## src/rtl/fifo_rd_pkg.sv

```systemverilog
// Shared types and defaults for the FIFO stream reader.
// Latency: n/a (declarations only).
// Backpressure: n/a (declarations only).
package fifo_rd_pkg;

  // Default build widths; the FIFO data width and DATA_W must match.
  localparam int FIFO_RD_DATA_W     = 8;
  localparam int FIFO_RD_LEN_W      = 8;
  localparam int FIFO_RD_OBUF_DEPTH = 3;
  localparam int FIFO_RD_STALL_W    = 16;

  // Transfer controller states.
  typedef enum logic [1:0] {
    IDLE = 2'd0,
    XFER = 2'd1,
    DONE = 2'd2
  } fifo_rd_state_t;

  // Width of an occupancy counter that must reach 'depth' itself.
  function automatic int fifo_rd_occ_w(input int depth);
    return $clog2(depth + 1);
  endfunction

endpackage

```

## src/rtl/fifo_stream_reader_if.sv

```systemverilog
// FIFO read port plus downstream byte stream, bundled for the reader.
// Latency: n/a (wiring only); fifo_dout is valid one cycle after fifo_rd_en.
// Backpressure: m_ready from the consumer; fifo_empty from the FIFO.
interface fifo_stream_reader_if #(
  parameter int DATA_W = fifo_rd_pkg::FIFO_RD_DATA_W
);
  logic              fifo_rd_en;
  logic [DATA_W-1:0] fifo_dout;
  logic              fifo_empty;
  logic [DATA_W-1:0] m_data;
  logic              m_valid;
  logic              m_ready;
  logic              m_last;

  // The reader: pops the FIFO and sources the stream.
  modport master (
    output fifo_rd_en,
    input  fifo_dout,
    input  fifo_empty,
    output m_data,
    output m_valid,
    input  m_ready,
    output m_last
  );

  // The surroundings: FIFO read side and the stream consumer.
  modport slave (
    input  fifo_rd_en,
    output fifo_dout,
    output fifo_empty,
    input  m_data,
    input  m_valid,
    output m_ready,
    input  m_last
  );
endinterface

```

## src/rtl/fifo_rd_obuf.sv

```systemverilog
// Small circular output buffer with explicit pointer wrap (any depth >= 2).
// Latency: push visible at the head one cycle later; pop frees the entry at the next edge.
// Backpressure: none internally; the caller must not push into a full buffer.
module fifo_rd_obuf
  import fifo_rd_pkg::*;
#(
  parameter int DATA_W = FIFO_RD_DATA_W,
  parameter int DEPTH  = FIFO_RD_OBUF_DEPTH,
  localparam int OCC_W = fifo_rd_occ_w(DEPTH)
) (
  input  logic              clk,
  input  logic              reset,
  input  logic              push,
  input  logic [DATA_W-1:0] push_data,
  input  logic              pop,
  output logic [OCC_W-1:0]  occ,
  output logic [DATA_W-1:0] head_data
);

  localparam int PTR_W = $clog2(DEPTH);
  localparam logic [PTR_W-1:0] LAST_PTR = PTR_W'(DEPTH - 1);
  localparam logic [OCC_W-1:0] FULL_OCC = OCC_W'(DEPTH);

  logic [DATA_W-1:0] mem_q [DEPTH];
  logic [DATA_W-1:0] mem_d [DEPTH];
  logic [PTR_W-1:0]  head_q, head_d;
  logic [PTR_W-1:0]  tail_q, tail_d;
  logic [OCC_W-1:0]  occ_q, occ_d;
  logic              do_pop;

  // Next-state for storage, pointers and occupancy; pointers wrap at DEPTH-1.
  always_comb begin
    do_pop = pop && (occ_q != '0);
    mem_d  = mem_q;
    head_d = head_q;
    tail_d = tail_q;
    occ_d  = occ_q;
    if (push) begin
      mem_d[tail_q] = push_data;
      tail_d = (tail_q == LAST_PTR) ? '0 : tail_q + PTR_W'(1);
    end
    if (do_pop) begin
      head_d = (head_q == LAST_PTR) ? '0 : head_q + PTR_W'(1);
    end
    // Simultaneous push and pop leaves occupancy unchanged.
    if (push && !do_pop) begin
      occ_d = occ_q + OCC_W'(1);
    end else if (!push && do_pop) begin
      occ_d = occ_q - OCC_W'(1);
    end
  end

  // Register update; reset empties the buffer and clears the entries.
  always_ff @(posedge clk) begin
    if (reset) begin
      mem_q  <= '{default: '0};
      head_q <= '0;
      tail_q <= '0;
      occ_q  <= '0;
    end else begin
      mem_q  <= mem_d;
      head_q <= head_d;
      tail_q <= tail_d;
      occ_q  <= occ_d;
    end
  end

  assign occ       = occ_q;
  assign head_data = mem_q[head_q];

  // The read-issue rule reserves a slot for every in-flight byte, so a push
  // into a full buffer without a matching pop means that rule is broken.
  a_no_overflow: assert property (@(posedge clk) disable iff (reset)
    !(push && !do_pop && (occ_q == FULL_OCC)));

endmodule

```

## src/rtl/fifo_stream_reader.sv

```systemverilog
// Drains 'len' bytes from a registered-output FIFO onto a valid/ready stream with last.
// Latency: start -> first rd_en 1 cycle, -> first m_valid 3 cycles; 1 byte/cycle with OBUF_DEPTH >= 3.
// Backpressure: m_ready low stops pops once the output buffer plus in-flight read is full.
// Optional build macro FIFO_RD_STATS_EN adds the stall_cnt output.
module fifo_stream_reader
  import fifo_rd_pkg::*;
#(
  parameter int DATA_W     = FIFO_RD_DATA_W,
  parameter int LEN_W      = FIFO_RD_LEN_W,
  parameter int OBUF_DEPTH = FIFO_RD_OBUF_DEPTH
) (
  input  logic                 clk,
  input  logic                 reset,
  input  logic                 start,
  input  logic [LEN_W-1:0]     len,
  output logic                 busy,
  output logic                 done,
  fifo_stream_reader_if.master bus
`ifdef FIFO_RD_STATS_EN
  ,
  output logic [FIFO_RD_STALL_W-1:0] stall_cnt
`endif
);

  localparam int OCC_W = fifo_rd_occ_w(OBUF_DEPTH);
  localparam logic [OCC_W:0] OBUF_LIM = (OCC_W + 1)'(OBUF_DEPTH);

  // Two entries is the smallest buffer that can ever make progress.
  if (OBUF_DEPTH < 2) begin : g_depth_check
    $error("fifo_stream_reader: OBUF_DEPTH must be at least 2");
  end

  fifo_rd_state_t    state_q, state_d;
  logic              busy_q, busy_d;
  logic              done_q, done_d;
  logic [LEN_W-1:0]  issue_rem_q, issue_rem_d;
  logic [LEN_W-1:0]  out_rem_q, out_rem_d;
  logic              inflight_q, inflight_d;

  logic [OCC_W-1:0]  occ;
  logic [DATA_W-1:0] head_data;
  logic              rd_en;
  logic              out_vld;
  logic              out_last;
  logic              out_hs;

  // Output buffer: captures the FIFO's registered data the cycle after each pop.
  fifo_rd_obuf #(
    .DATA_W (DATA_W),
    .DEPTH  (OBUF_DEPTH)
  ) u_obuf (
    .clk       (clk),
    .reset     (reset),
    .push      (inflight_q),
    .push_data (bus.fifo_dout),
    .pop       (out_hs),
    .occ       (occ),
    .head_data (head_data)
  );

  // Read issue and stream flags; rd_en uses only registered terms and the
  // FIFO flag so m_ready never reaches the pop strobe combinationally.
  always_comb begin
    rd_en = (state_q == XFER) && !bus.fifo_empty && (issue_rem_q != '0) &&
            (({1'b0, occ} + {{OCC_W{1'b0}}, inflight_q}) < OBUF_LIM);
    out_vld  = (occ != '0);
    out_last = out_vld && (out_rem_q == LEN_W'(1));
    out_hs   = out_vld && bus.m_ready;
  end

  // Controller next-state: transfer FSM, remaining-byte counters, read tracking.
  always_comb begin
    state_d     = state_q;
    issue_rem_d = issue_rem_q;
    out_rem_d   = out_rem_q;
    case (state_q)
      IDLE: begin
        if (start) begin
          // A zero-length request completes without touching the FIFO.
          state_d     = (len == '0) ? DONE : XFER;
          issue_rem_d = len;
          out_rem_d   = len;
        end
      end
      XFER: begin
        if (out_hs && out_last) begin
          state_d = DONE;
        end
      end
      DONE: begin
        state_d = IDLE;
      end
      default: begin
        state_d = IDLE;
      end
    endcase
    // rd_en and handshakes only occur in XFER, never alongside the IDLE load.
    if (rd_en) begin
      issue_rem_d = issue_rem_q - LEN_W'(1);
    end
    if (out_hs) begin
      out_rem_d = out_rem_q - LEN_W'(1);
    end
    busy_d     = (state_d == XFER);
    done_d     = (state_d == DONE);
    inflight_d = rd_en;
  end

  // Controller registers; reset drops the transfer and any in-flight byte.
  always_ff @(posedge clk) begin
    if (reset) begin
      state_q     <= IDLE;
      busy_q      <= 1'b0;
      done_q      <= 1'b0;
      issue_rem_q <= '0;
      out_rem_q   <= '0;
      inflight_q  <= 1'b0;
    end else begin
      state_q     <= state_d;
      busy_q      <= busy_d;
      done_q      <= done_d;
      issue_rem_q <= issue_rem_d;
      out_rem_q   <= out_rem_d;
      inflight_q  <= inflight_d;
    end
  end

  assign busy           = busy_q;
  assign done           = done_q;
  assign bus.fifo_rd_en = rd_en;
  assign bus.m_valid    = out_vld;
  assign bus.m_data     = head_data;
  assign bus.m_last     = out_last;

  // A read is only ever issued when the controller is moving bytes.
  a_inflight_in_xfer: assert property (@(posedge clk) disable iff (reset)
    !(inflight_q && (state_q != XFER)));

`ifdef FIFO_RD_STATS_EN
  logic [FIFO_RD_STALL_W-1:0] stall_cnt_q, stall_cnt_d;

  // Starvation counter: XFER cycles spent waiting on an empty FIFO, saturating.
  always_comb begin
    stall_cnt_d = stall_cnt_q;
    if ((state_q == IDLE) && start) begin
      stall_cnt_d = '0;
    end else if ((state_q == XFER) && bus.fifo_empty && (issue_rem_q != '0) &&
                 (stall_cnt_q != '1)) begin
      stall_cnt_d = stall_cnt_q + FIFO_RD_STALL_W'(1);
    end
  end

  // Starvation counter register.
  always_ff @(posedge clk) begin
    if (reset) begin
      stall_cnt_q <= '0;
    end else begin
      stall_cnt_q <= stall_cnt_d;
    end
  end

  assign stall_cnt = stall_cnt_q;
`endif

endmodule

```

## src/flat_wrapper.sv

```systemverilog
// flat-port wrapper written by rule: the top's interface ports become plain ports
module fifo_stream_reader_flat import fifo_rd_pkg::*;
#(
  parameter int DATA_W     = FIFO_RD_DATA_W,
  parameter int LEN_W      = FIFO_RD_LEN_W,
  parameter int OBUF_DEPTH = FIFO_RD_OBUF_DEPTH
)
  (clk, reset, start, len, busy, done, bus_fifo_rd_en, bus_fifo_dout, bus_fifo_empty, bus_m_data, bus_m_valid, bus_m_ready, bus_m_last);
  fifo_stream_reader_if #(.DATA_W(DATA_W)) bus_i ();
  input  logic clk;
  input  logic reset;
  input  logic start;
  input  logic [LEN_W-1:0] len;
  output logic busy;
  output logic done;
  output wire logic [$bits(bus_i.fifo_rd_en)-1:0] bus_fifo_rd_en;
  input wire logic [$bits(bus_i.fifo_dout)-1:0] bus_fifo_dout;
  input wire logic [$bits(bus_i.fifo_empty)-1:0] bus_fifo_empty;
  output wire logic [$bits(bus_i.m_data)-1:0] bus_m_data;
  output wire logic [$bits(bus_i.m_valid)-1:0] bus_m_valid;
  input wire logic [$bits(bus_i.m_ready)-1:0] bus_m_ready;
  output wire logic [$bits(bus_i.m_last)-1:0] bus_m_last;
  assign bus_fifo_rd_en = bus_i.fifo_rd_en;
  assign bus_i.fifo_dout = bus_fifo_dout;
  assign bus_i.fifo_empty = bus_fifo_empty;
  assign bus_m_data = bus_i.m_data;
  assign bus_m_valid = bus_i.m_valid;
  assign bus_i.m_ready = bus_m_ready;
  assign bus_m_last = bus_i.m_last;
  fifo_stream_reader #(.DATA_W(DATA_W), .LEN_W(LEN_W), .OBUF_DEPTH(OBUF_DEPTH)) u_core (.clk(clk), .reset(reset), .start(start), .len(len), .busy(busy), .done(done), .bus(bus_i));
endmodule
```

## config.mk

```make
export PLATFORM = ihp-sg13g2
export DESIGN_NAME = fifo_stream_reader_flat
export DESIGN_NICKNAME = d
export VERILOG_FILES = /design/src/rtl/fifo_rd_pkg.sv /design/src/rtl/fifo_stream_reader_if.sv /design/src/rtl/fifo_rd_obuf.sv /design/src/rtl/fifo_stream_reader.sv /design/src/flat_wrapper.sv
export SDC_FILE = /design/constraint.sdc
export NUM_CORES = 1
export LEC_CHECK = 0
export ABC_AREA = 1
export BUFFER_PORTS_ARGS = -buffer_cell sg13g2_buf_2
export CAP_MARGIN = 40
export CORE_MARGIN = 20
export CORE_UTILIZATION = 40
export CTS_BUF_LIST = sg13g2_buf_8
export CTS_CLUSTER_SIZE = 8
export DETAILED_ROUTE_END_ITERATION = 8
export SKIP_CTS_REPAIR_TIMING = 1
export SYNTH_ARGS = -nofsm -noshare
export SYNTH_HDL_FRONTEND = slang
export SYNTH_HIERARCHICAL = 1
export SYNTH_SLANG_ARGS = --single-unit
export TNS_END_PERCENT = 1
```

## constraint.sdc

```tcl
create_clock -name clk -period 1.85 [get_ports clk]
set_clock_uncertainty 0.1 [all_clocks]
set_input_delay 0.0925 -clock clk [delete_from_list [all_inputs] [get_ports clk]]
set_output_delay 0.0925 -clock clk [all_outputs]
set_load 0.1 [all_outputs]
```

# == After elaboration in Yosys (flattened, before gate mapping) ==
# Index checks and enable logic that the tools add are counted.
# op_classes
magnitude_cmp,4
n_eq_ne,6
n_reduce_logical,24
addsub,7
n_bitwise,2
n_mux,18
# op_table
operator,count
$mux 8,7
$bwmux 24,1
$bmux 8 s2,1
$demux 8 s2,1
$sub 8x1->8 const B,2
$mux 2,7
$reduce_bool 2->1,6
$logic_and 1x1->1,10
$eq 8x1->1 const B,1
$logic_not 8->1,1
$reduce_bool 8->1,1
$add 2x1->2 const B,3
$eq 2x2->1 const B,3
$ge 3x3->1 const B,2
$not 2->3,2
$eq 2x1->1 const B,2
$pmux 2 s2,1
$reduce_and 2->1,2
$add 2x1->3,1
$logic_not 1->1,3
$lt 3x1->1 const B,1
$lt 3x2->1 const B,1
$logic_not 2->1,1
$sub 2x1->2 const B,1
# word_totals
elab_cells,73
regBits,51
inputBits,21

# == Longest topological paths before layout ==
# Gate-level depths: netlist (run 1).
# logic_depth
depth_word,6
depth_mapped,10
depth_no_buf,9

# == Cells and area by module ==
# Netlist (run 1), hierarchy kept.
# by_module_without_submodules
module,seq_area_each_um2,cells_per_inst,instances,area_per_inst_um2
fifo_rd_obuf,1469.7,179,1,2690.7
fifo_stream_reader,930.8,169,1,2231.6

# == Worst setup path after synthesis (run 1) ==
# No wires, ideal clock.
# synth_path
kind,register to register
from,reg u_core.out_rem_q[2]
to,reg u_core.state_q[1]
t_arrival_ps,1972
required_ps,1622
stages_incl_launch_ff,6
setup_ps,128
synth_period_minus_slack_ps,2199
setup_slack_ps,-349
cell_sequence,dfrbpq_1 > inv_1 > nand3_1 > nor4_1 > nand3_1 > a21oi_1
# synth_via
elab_chain_len,5
# synth_rtl
element,line,text
start: declaration,fifo_stream_reader.sv:37,"logic [LEN_W-1:0] out_rem_q, out_rem_d;"
start signal: assignment,fifo_stream_reader.sv:123,out_rem_q <= out_rem_d;
$eq 8x1->1,fifo_stream_reader.sv:67,out_last = out_vld && (out_rem_q == LEN_W'(1));
$logic_and 1x1->1,fifo_stream_reader.sv:67,
named net bus_m_last,flat_wrapper.sv:22,output wire logic [$bits(bus_i.m_last)-1:0] bus_m_last;
$logic_and 1x1->1,fifo_stream_reader.sv:86,if (out_hs && out_last) begin
$mux 2,fifo_stream_reader.sv:86,
$pmux 2 s2,fifo_stream_reader.sv:76,case (state_q)
end signal: assignment,fifo_stream_reader.sv:119,state_q <= state_d;
end: declaration,fifo_stream_reader.sv:33,"fifo_rd_state_t state_q, state_d;"
# The timed path passes the listed nets, and every way through them passes these cells.
# A chain may end at the register's enable or synchronous reset.

# == Final worst setup path (run 1) ==
# layout_path
from,reg u_core.issue_rem_q[0]
to,out bus_fifo_rd_en
# layout_via
elab_chain_len,3
# layout_rtl
element,line,text
start: declaration,fifo_stream_reader.sv:36,"logic [LEN_W-1:0] issue_rem_q, issue_rem_d;"
start signal: assignment,fifo_stream_reader.sv:122,issue_rem_q <= issue_rem_d;
$reduce_bool 8->1,fifo_stream_reader.sv:64,rd_en = (state_q == XFER) && !bus.fifo_empty && (issue_rem_q != '0) &&
$logic_and 1x1->1 (2 in series),fifo_stream_reader.sv:64,
end: declaration,flat_wrapper.sv:16,output wire logic [$bits(bus_i.fifo_rd_en)-1:0] bus_fifo_rd_en;
# Every way passes these cells.

==> results.cfg, run 1 <==
[status]
result_of_the_run = finished, final reports clean

[routing]
detail_route.first_pass.iterations = 4
avgRoutedWirePerCell_um = 19.9
detailroute.via_count = 2425
avgViaCountPerCell = 5.33
routed_wirelength_um = 9040
dr.first_iter.drc_count = 89
ant_nets = 0
drc = 0

[worst_setup_path]
worst_path_most_repeated_cell = sg13g2_nand3_1
required_ns = 1.66
endpoint_kind = primary output
critical_path.n_buffers_inverters = 3
cpLargestDelayFamily = simple AND/OR/NAND/NOR gates
worst_path_arrival_time_ns = 1.47
crit_type = register to primary output
critical-path-max-stage-delay_ns = 0.21
crit_path_start_kind = register
worstPathCellList = nor2_2 -> nand3_1 -> nor3_2 -> nand3_1 -> nand2_2 -> buf_1 -> inv_1 -> buf_2
worst-path-max-fanout = 8
critPathSlowestCell = sg13g2_dfrbpq_1

[final_layout]
fin_nets = 471
areaGrowthSynthToFinish_pct = 19.4
finalCoreUtilization_pct = 50.3
antennaDiodeCount = 0
layout-drive-gt1-share_pct = 11.4

[cts]
number_of_clock_buffers_inserted_by_tritoncts = 9
clk-insertion-delay-late_ns = 0.17
ctsHtreeMaxLevel = 3
cts-root-buf = sg13g2_buf_8
cts_max_path_buffers = 2
numClockSinks = 49
cts_tree = done
clkTransAtPathRegs_ns = 0.03

[placement]
hpwlAfterDp_um = 7010
gp_congestion = 0.479
quantity_of_i_o_buffers_inserted_on_ports = 33

[global_route]
gr-usage-metal2_pct = 14.7
global_route.usage.metal4_pct = 0
grt_antenna_before_repair = 0
grt_pass1_vias = 2509
grt_pass1_wl_um = 14700
grt_max_degree = 9
gr-usage-all-layers_pct = 5.81
use_metal3_pct = 9.16
gr-max-usage-layer = Metal2
global_route.overflow_total = 0

[logic_synthesis]
synthCells = 348
synth-seq-area-share_pct = 48.8
synth_area_per_cell_um2 = 14.1
ys_ff_latch = 49
synthesis.area_um2 = 4920
yosysWarningCount = 5
yosys.cell_types.count = 28

[sta]
max_slew.worst_pin.slew_ns = 0.444
period_minus_slack_ns = 1.67
setup-tns-final_ns = 0
max_freq_mhz = 600
slew_headroom_pct = 82.3
final_min_period_over_clock_period_pct = 90.1
final_hold_viol_count = 0
final-max-slew-violation-count = 0
count_of_final_setup_violators = 0
grt_setup_unrepaired = no
drv_fanout = 0

[floorplan]
chip_width_um = 151
dieArea_um2 = 22800
floorplan.die.height_um = 151
row_count = 28
io_pins = 34
number_of_tap_instances = 0
effective_utilization_at_floorplan_pct = 42.1
core_region_area_um2 = 11700

[pwr]
cellLeakagePower_uw = 0.380
power.ir.vdd_worst_uv = 3880
powerDensity_nw_per_um2 = 453

[worst_hold_path]
hp-class = input port to register

[job]
cap_violations = 0
## state kept, by name, summed over array words and instances (netlist names)
register,cells
u_core/inflight_q,1
u_core/state_q,1
u_core/u_obuf/occ,2
u_core/busy,1
u_core/u_obuf/tail_q,2
u_core/u_obuf/mem_q,24
u_core/out_rem_q,8
u_core/u_obuf/head_q,2
u_core/issue_rem_q,8
## final cells by class
type / instances / area [um2]
sequential: 49 / 2400
tie: 49 / 356
inverter: 49 / 278
clock buffer: 9 / 212
multi-input combinational: 235 / 2090
timing repair buffer: 57 / 501
clock inverter: 7 / 38.1
fill: 721 / 5810
## per-stage QoR
stage	hold slack [ns]	cell area [um2]	cells	total power (uW)	setup slack, ns
finish	0.000883	5880	455	2660	0.183
global route	0.0000156	5880	455	2780	0.0202
CTS	-0.0150	5820	451	2680	0.0430
detailed placement	0.178	5570	435	2030	0.251
global placement	0.176	5570	435	2020	0.364
floorplan	0.0452	5270	395	1920	0.0616
## kinds of logic after synthesis
logic type | count (synthesis) | synth area share, %
and+or+nand+nor | 139 | 23.3
AOI/OAI and AO/OA | 89 | 17.0
buffers and inverters | 62 | 8.63
DFF | 49 | 48.8
xor gates and xnor gates | 7 | 2.06
other | 2 | 0.295
## synth_stat cells
cell type | n | area [um2]
sg13g2_and2_1 | 1 | 9.07
sg13g2_buf_2 | 3 | 27.2
sg13g2_a21oi_1 | 49 | 445
sg13g2_xnor2_1 | 4 | 58.1
sg13g2_inv_4 | 2 | 21.8
sg13g2_dfrbpq_1 | 49 | 2400
sg13g2_buf_1 | 6 | 43.5
sg13g2_a221oi_1 | 2 | 29.0
sg13g2_nand2b_1 | 6 | 54.4
sg13g2_nor2b_1 | 5 | 45.4
sg13g2_buf_4 | 2 | 29.0
sg13g2_nor3_2 | 2 | 32.7
sg13g2_a22oi_1 | 4 | 43.4
sg13g2_a21oi_2 | 1 | 14.5
sg13g2_nor3_1 | 1 | 9.07
sg13g2_o21ai_1 | 32 | 290
sg13g2_a21o_1 | 1 | 12.7
sg13g2_buf_8 | 2 | 47.2
sg13g2_xor2_1 | 3 | 43.5
sg13g2_nand2_2 | 1 | 10.9
sg13g2_nor2_1 | 18 | 131
sg13g2_nor4_1 | 3 | 32.7
sg13g2_nor2_2 | 3 | 32.7
sg13g2_tiehi | 2 | 14.5
sg13g2_nand3b_1 | 3 | 38.1
sg13g2_nand2_1 | 66 | 479
sg13g2_nand3_1 | 30 | 272
sg13g2_inv_1 | 47 | 256
## power breakdown
part,internal (uW),switching [uW]
sequential,1530,38.5
combinational,150,301
clock,369,274
total,2050,614
## per-layer routing
layer | wire (um) | share of wire, %
Metal5 | 0 | 0
Metal4 | 152 | 1.7
Metal3 | 3880 | 43
Metal2 | 5010 | 55
## path summary, 6_finish.rpt
| kind | startpoint | end | slack (ns) | cells after the start |
|---|---|---|---|---|
| worst max-delay path | u_core/issue_rem_q[0]$_SDFFE_PP0P_ | bus_fifo_rd_en | 0.18 | 8 |
| worst min-delay path | bus_fifo_dout[1] | u_core/u_obuf/mem_q[9]$_SDFFE_PP0P_ | 0.0009 | 3 |
| worst max register to register | u_core/issue_rem_q[0]$_SDFFE_PP0P_ | u_core/issue_rem_q[7]$_SDFFE_PP0P_ | 0.40 | 9 |
| worst min register to register | u_core/u_obuf/mem_q[4]$_SDFFE_PP0P_ | u_core/u_obuf/mem_q[4]$_SDFFE_PP0P_ | 0.18 | 2 |
## tightest hold or removal path: stages
cell and delay, ns:
sg13g2_buf_2 0.07, sg13g2_inv_1 0.03, sg13g2_a21oi_1 0.05
## placed cells by master, fill, tap and decap left out
master and n:
sg13g2_buf_8 9, sg13g2_nor3_2 2, sg13g2_nor2b_1 5, sg13g2_nand2_1 66
sg13g2_and2_1 1, sg13g2_tiehi 49, sg13g2_dlygate4sd3_1 3, sg13g2_dfrbpq_1 49
sg13g2_a21oi_1 49, sg13g2_nand3b_1 3, sg13g2_nor3_1 1, sg13g2_nor4_1 2
sg13g2_nand2_2 1, sg13g2_buf_1 21, sg13g2_nand3_1 30, sg13g2_a21oi_2 1
sg13g2_a21o_1 1, sg13g2_buf_2 33, sg13g2_a221oi_1 2, sg13g2_xnor2_1 4
sg13g2_inv_4 2, sg13g2_nand2b_1 6, sg13g2_xor2_1 3, sg13g2_inv_1 54
sg13g2_o21ai_1 32, sg13g2_nor2_1 18, sg13g2_nor2_2 3, sg13g2_a22oi_1 4
sg13g2_nor4_2 1
(Power assumes the default switching activity.)
==> run 2: changes to the inputs <==
--- a/config.mk
+++ b/config.mk
@@ -16,6 +16,5 @@
 export SKIP_CTS_REPAIR_TIMING = 1
 export SYNTH_ARGS = -nofsm -noshare
 export SYNTH_HDL_FRONTEND = slang
-export SYNTH_HIERARCHICAL = 1
 export SYNTH_SLANG_ARGS = --single-unit
 export TNS_END_PERCENT = 1
==> run 2 against run 1 <==
Compared with the run above:
- power down 8.2%
- design area is 2.6% lower
- clock power about the same
- sequential power decreased by 3%
- synthesized cell count is 2.0% lower
- worst setup slack worse by 0.020 ns
- via count down 1.6%
- first-iteration DRC count grew 82%
- sequential share of layout area increased by 1.1 points
- critical endpoint unchanged
- maximum frequency is 1.2% lower
- worst hold slack better by 0.021 ns
==> results.cfg, run 2 <==
[logic_synthesis]
post_synth_main_area_contributors = sg13g2_dfrbpq_1 50%, sg13g2_a21oi_1 8.9%, sg13g2_nand2_1 8.1%
ys_ff_latch = 49
yosys.cell_types.count = 26
synth_top_cells_by_count = 54 x sg13g2_nand2_1, 52 x sg13g2_inv_1, 49 x sg13g2_dfrbpq_1
cell_accounting_for_the_most_synthesized_area = sg13g2_dfrbpq_1
synth_top_flop_cell = sg13g2_dfrbpq_1
synth-seq-area-share_pct = 49.9
synth_area_per_cell_um2 = 14.1
yosysWarningCount = 1
synth_top_cell_area_share_pct = 49.9
synthesis.area_um2 = 4810
synth_most_common_cell = sg13g2_nand2_1
synthCells = 341

[routing]
avgRoutedWirePerCell_um = 19.8
drc = 0
detail_route.first_pass.iterations = 4
avgViaCountPerCell = 5.40
metal4_routed_wl_um = 286
ant_nets = 0
dr_wl_metal3_um = 3840
dr.max_layer_used = Metal4
routed_wirelength_um = 8740
detailroute.via_count = 2386
dr.first_iter.drc_count = 162
metal2Wirelength_um = 4610

[worst_setup_path]
cp_num_cells = 8
timing.critical_path.from = u_core.issue_rem_q[0]$_SDFFE_PP0P_
r2r-end = u_core.issue_rem_q[3]$_SDFFE_PP0P_
cpLargestDelayFamily = simple AND/OR/NAND/NOR gates
critical-path-max-stage-delay_ns = 0.23
rrSetupSlack_ns = 0.34
crit_path_start_kind = register
worst_path_most_repeated_cell = sg13g2_nand3_1
timing.critical_path.to = bus_fifo_rd_en
critical_path.n_buffers_inverters = 3
crit_type = register to primary output
endpoint_kind = primary output
worst-path-max-fanout = 6
reg2regPathDepth = 9
worstPathCellList = nor2_2 -> nand3_1 -> nor2b_2 -> nand3_1 -> nand2_2 -> buf_1 -> inv_1 -> buf_2
critPathSlowestCell = sg13g2_nand3_1
worst_path_arrival_time_ns = 1.50
startpoint_of_the_worst_slack_reg_to_reg_timing_path = u_core.issue_rem_q[0]$_SDFFE_PP0P_
required_ns = 1.66

[floorplan]
core_region_area_um2 = 11600
io_pins = 34
row_count = 28
floorplan.die.height_um = 150
effective_utilization_at_floorplan_pct = 41.5
dieArea_um2 = 22400
chip_width_um = 150
number_of_tap_instances = 0

[placement]
dp_cells = 425
quantity_of_i_o_buffers_inserted_on_ports = 33
gp_congestion = 0.525
dpl-instance-area_um2 = 5460
hpwlAfterDp_um = 6870

[global_route]
grt_pass1_wl_um = 14100
grt_pass1_vias = 2424
global_route.overflow_total = 0
gr-usage-all-layers_pct = 5.58
grt_max_degree = 9
grt_antenna_before_repair = 0

[cts]
clk-insertion-delay-late_ns = 0.17
numClockSinks = 49
cts_tree = done
ctsHtreeMaxLevel = 3
number_of_clock_buffers_inserted_by_tritoncts = 9
cts-root-buf = sg13g2_buf_8
cts_max_path_buffers = 2
clkTransAtPathRegs_ns = 0.03

[final_layout]
layoutNonFillerInstCount = 442
layout-drive-gt1-share_pct = 10.6
finalCoreUtilization_pct = 49.4
post_layout_inst_area_um2 = 5730
fin_nets = 458
largest_register_by_flop_count = u_core.u_obuf.mem_q
largest_register_ff_count = 24
antennaDiodeCount = 0
final_common_cell = sg13g2_inv_1
layout_common_cells = 59 x sg13g2_inv_1, 54 x sg13g2_nand2_1, 49 x sg13g2_dfrbpq_1, 49 x sg13g2_tiehi, 47 x sg13g2_a21oi_1
areaGrowthSynthToFinish_pct = 19.0
largest_registers = u_core.u_obuf.mem_q (24), u_core.issue_rem_q (8), u_core.out_rem_q (8)

[sta]
count_of_final_setup_violators = 0
final_min_period_over_clock_period_pct = 91.2
setup-tns-final_ns = 0
max_freq_mhz = 592
final-max-slew-violation-count = 0
slew_headroom_pct = 84.6
drv_fanout = 0
max_slew.worst_pin.slew_ns = 0.385
grt_setup_unrepaired = no
period_minus_slack_ns = 1.69
final_hold_viol_count = 0
hold-worst-slack_ns = 0.0220

[status]
result_of_the_run = finished, final reports clean

[pwr]
power.ir.vdd_worst_uv = 12000
powerDensity_nw_per_um2 = 427
cellLeakagePower_uw = 0.384

[worst_hold_path]
hp-class = input port to register

[job]
cap_violations = 0
-- run 2: cell count changes after synthesis, moves of 5 or more --
cell	delta
sg13g2_nand2_1	-12
sg13g2_buf_1	+7
sg13g2_inv_1	+5
sg13g2_o21ai_1	+5
-- run 2: worst reg2reg max path, stage by stage (launching register included) --
cell,delay (ns)
sg13g2_dfrbpq_1,0.22
sg13g2_nor2_2,0.11
sg13g2_nand3_1,0.19
sg13g2_nor2b_2,0.09
sg13g2_nand3_1,0.23
sg13g2_nand2_2,0.10
sg13g2_buf_1,0.17
sg13g2_nand2_1,0.07
sg13g2_nand2_1,0.04
sg13g2_a21oi_1,0.07
-- run 2: logic make-up (layout without fill, tap and decap cells) --
| family | Yosys count | after routing | synth area share [%] |
|---|---|---|---|
| other | 1 | 49 | 0.151 |
| buffers and inverters | 67 | 120 | 8.64 |
| AND/OR/NAND/NOR | 127 | 127 | 21.7 |
| flip-flops | 49 | 49 | 49.9 |
| AO/OA/AOI/OAI | 92 | 92 | 18.1 |
| XOR/XNOR | 5 | 5 | 1.51 |
-- run 2: how the worst min path moves through the flow --
stage	start	to	slack (ns)	cells past startpoint
final	len[7]	u_core.issue_rem_q[7]$_SDFFE_PP0P_	0.02	3
after global routing	len[7]	u_core.issue_rem_q[7]$_SDFFE_PP0P_	0.02	3
after CTS	reset	u_core.out_rem_q[5]$_SDFFE_PP0P_	-0.009	2
after detailed placement	u_core.u_obuf.mem_q[2]$_SDFFE_PP0P_	u_core.u_obuf.mem_q[2]$_SDFFE_PP0P_	0.18	2
after global placement	reset	u_core.out_rem_q[5]$_SDFFE_PP0P_	0.17	2
after floorplan	bus_m_ready	u_core.u_obuf.occ[1]$_SDFFE_PP0P_	0.08	1
-- run 2: routing by layer --
layer   vias up  GRT usage (%)
Metal5        -              0
Metal4        0         0.0209
Metal3       39           8.95
Metal2     1042           14.0
Metal1     1305              -
-- run 2: report_power, final --
group,switching [uW],internal (uW),total [uW]
registers,23.5,1500,1520
logic,193,89.7,283
clock network,273,369,643
-- run 2: cell type report --
cell class	count	area, um2
Clock inverter	7	38.1
Inverter	52	283
Multi-Input combinational cell	224	1990
Tie cell	49	356
Fill cell	710	5860
Sequential cell	49	2400
Clock buffer	9	212
Timing Repair Buffer	52	446
-- run 2: stage by stage --
step | total power [uW] | setup slack, ns
global placement | 1810 | 0.425
global route | 2540 | 0.0268
detailed placement | 1810 | 0.362
CTS | 2470 | 0.159
finish | 2440 | 0.162
floorplan | 1740 | 0.0226
==> run 3: changes to the inputs <==
--- a/config.mk
+++ b/config.mk
@@ -5,7 +5,6 @@
 export SDC_FILE = /design/constraint.sdc
 export NUM_CORES = 1
 export LEC_CHECK = 0
-export ABC_AREA = 1
 export BUFFER_PORTS_ARGS = -buffer_cell sg13g2_buf_2
 export CAP_MARGIN = 40
 export CORE_MARGIN = 20
@@ -13,6 +12,7 @@
 export CTS_BUF_LIST = sg13g2_buf_8
 export CTS_CLUSTER_SIZE = 8
 export DETAILED_ROUTE_END_ITERATION = 8
+export GPL_ROUTABILITY_DRIVEN = 0
 export SKIP_CTS_REPAIR_TIMING = 1
 export SYNTH_ARGS = -nofsm -noshare
 export SYNTH_HDL_FRONTEND = slang
==> run 3 against run 2 <==
Compared with the run above:
- the run now ends with negative hold slack unresolved
- cell count shrank 7.5%
- sequential cell count is the same
- highest routed layer is now Metal5
- worst hold slack lost 0.023 ns
- clock-buffer cell count is the same
- synthesized cell count shrank 8.5%
- non-clock buffer count shrank 3
==> results.cfg, run 3 <==
[final_layout]
fillers = 712
areaGrowthSynthToFinish_pct = 18.1
area_used_by_multi_input_combinational_logic_um2 = 2230
final_common_cell = sg13g2_nand2_1
largest_register_by_flop_count = u_core.u_obuf.mem_q
antennaDiodeCount = 0
largest_register_ff_count = 24
layout_common_cells = 65 x sg13g2_nand2_1, 51 x sg13g2_a21oi_1, 49 x sg13g2_dfrbpq_1, 49 x sg13g2_tiehi, 34 x sg13g2_buf_2
fin_nets = 425
layout-drive-gt1-share_pct = 12.7
largest_registers = u_core.u_obuf.mem_q (24), u_core.issue_rem_q (8), u_core.out_rem_q (8)
final-seq-area_um2 = 2400

[worst_setup_path]
critical-path-max-stage-delay_ns = 0.39
required_ns = 1.66
worstPathCellList = nor2b_1 -> nand2_1 -> o21ai_1 -> buf_2
worst-path-max-fanout = 7
critPathSlowestCell = sg13g2_nor2b_1
worst_path_arrival_time_ns = 1.25
crit_type = register to primary output
crit_path_start_kind = register
endpoint_kind = primary output

[routing]
avgRoutedWirePerCell_um = 22.1
avgViaCountPerCell = 5.65
detail_route.first_pass.iterations = 4
dr.first_iter.drc_count = 91
routed_wirelength_um = 9050
detailroute.via_count = 2311
drc = 0
ant_nets = 0

[pwr]
design_power_total_uw = 2400
powerDensity_nw_per_um2 = 422
cellLeakagePower_uw = 0.386
power.ir.vdd_worst_uv = 3500

[cts]
clkTransAtPathRegs_ns = 0.03
clk-insertion-delay-late_ns = 0.17
cts_max_path_buffers = 2
number_of_clock_buffers_inserted_by_tritoncts = 9
cts-root-buf = sg13g2_buf_8
ctsHtreeMaxLevel = 3
numClockSinks = 49
cts_tree = done

[floorplan]
row_count = 28
floorplan.die.height_um = 150
effective_utilization_at_floorplan_pct = 41.6
chip_width_um = 150
core_region_area_um2 = 11600
dieArea_um2 = 22400
number_of_tap_instances = 0
io_pins = 34

[sta]
drv_fanout = 0
grt_setup_unrepaired = no
max_slew.worst_pin.slew_ns = 0.506
period_minus_slack_ns = 1.44
slew_headroom_pct = 79.8
count_of_final_setup_violators = 0
max_freq_mhz = 693
final_min_period_over_clock_period_pct = 78.0
setup-tns-final_ns = 0
final_hold_viol_count = 1
final-max-slew-violation-count = 0
hold-worst-slack_ns = -0.00103

[status]
result_of_the_run = finished with violations
failed_checks = negative hold slack

[global_route]
grt_pass1_wl_um = 14600
global_route.usage.metal4_pct = 0
grt_pass1_vias = 2341
gr-usage-metal2_pct = 14.8
use_metal3_pct = 9.13
grt_max_degree = 9
gr-max-usage-layer = Metal2
grt_antenna_before_repair = 0
global_route.overflow_total = 0
gr-usage-all-layers_pct = 5.81

[placement]
quantity_of_i_o_buffers_inserted_on_ports = 33
hpwlAfterDp_um = 6810

[logic_synthesis]
synth_area_per_cell_um2 = 15.4
synth_top_cell_area_share_pct = 49.9
synth_top_flop_cell = sg13g2_dfrbpq_1
yosys.cell_types.count = 33
synthesis.area_um2 = 4820
ys_ff_latch = 49
synth-seq-area-share_pct = 49.9
cell_accounting_for_the_most_synthesized_area = sg13g2_dfrbpq_1
synthCells = 312
yosysWarningCount = 1
post_synth_main_area_contributors = sg13g2_dfrbpq_1 50%, sg13g2_nand2_1 9.8%, sg13g2_a21oi_1 9.6%
synth_most_common_cell = sg13g2_nand2_1
synth_top_cells_by_count = 65 x sg13g2_nand2_1, 51 x sg13g2_a21oi_1, 49 x sg13g2_dfrbpq_1

[worst_hold_path]
hp-class = input port to register

[job]
cap_violations = 0
## run 3: changes by cell type in the layout (fill, tap and decap cells not counted), moves of 9 or more
cell	before	now
sg13g2_nand3_1	30	6
sg13g2_and2_1	1	15
sg13g2_nor3_1	3	12
sg13g2_inv_1	59	12
sg13g2_nand2_1	54	65
sg13g2_o21ai_1	37	17
## run 3: worst max-delay path, delay by kind of cell, from the launching register on
kind | cells | cell delay, ns
and+or+nand+nor | 2 | 0.51
buffers and inverters | 1 | 0.25
DFF | 1 | 0.24
AOI/OAI and AO/OA | 1 | 0.08
## run 3: stage by stage
step | hold WS [ns] | setup WS (ns) | area (um2) | util, % | cells
2_1_floorplan | 0.0957 | 0.313 | 5170 | - | 360
3_3_place_gp | 0.154 | 0.526 | 5420 | 46.8 | 392
3_5_place_dp | 0.159 | 0.499 | 5420 | 46.8 | 392
4_1_cts | -0.0273 | 0.390 | 5670 | 49.0 | 408
5_1_grt | 0.00106 | 0.281 | 5690 | 49.1 | 409
6_report | -0.00103 | 0.407 | 5690 | 49.1 | 409
## run 3: final timing paths
kind / slack (ns) / cells after the start / endpoint / from
min: -0.001 / 3 / u_core.u_obuf.mem_q[21]$_SDFFE_PP0P_ / bus_fifo_dout[5]
max reg2reg: 0.50 / 5 / u_core.issue_rem_q[6]$_SDFFE_PP0P_ / u_core.busy$_SDFF_PP0_
max: 0.41 / 4 / bus_m_data[6] / u_core.u_obuf.head_q[1]$_SDFFE_PP0P_
min reg2reg: 0.20 / 2 / u_core.u_obuf.mem_q[9]$_SDFFE_PP0P_ / u_core.u_obuf.mem_q[9]$_SDFFE_PP0P_
## run 3: cell families (layout without fill, tap and decap cells)
family / count (synthesis) / in the layout / share of synthesized area, %
other: 1 / 49 / 0.151
AO/OA/AOI/OAI: 79 / 79 / 15.7
AND/OR/NAND/NOR: 155 / 155 / 27.9
XOR/XNOR: 3 / 3 / 0.904
flip-flops: 49 / 49 / 49.9
multiplexers: 4 / 4 / 1.54
buffers and inverters: 21 / 70 / 3.96
## run 3: layout make-up
class                   count  area share [%]
clock inverters             7           0.670
repair buffers             49            7.50
inverters                   5           0.478
multi-input cells         241            39.2
tie cells                  49            6.25
clock buffers               9            3.73
flip-flops and latches     49            42.2
## run 3: where the power goes
part           internal [uW]  switching (uW)  total, uW
Clock                    369             274        643
Combinational           88.9             152        241
Sequential              1490            29.1       1520
## run 3: routing by layer
metal / vias up / wire length (um)
Metal4: 2 / 163
Metal3: 31 / 3970
Metal5: - / 12
Metal2: 1030 / 4900
Metal1: 1248 / -
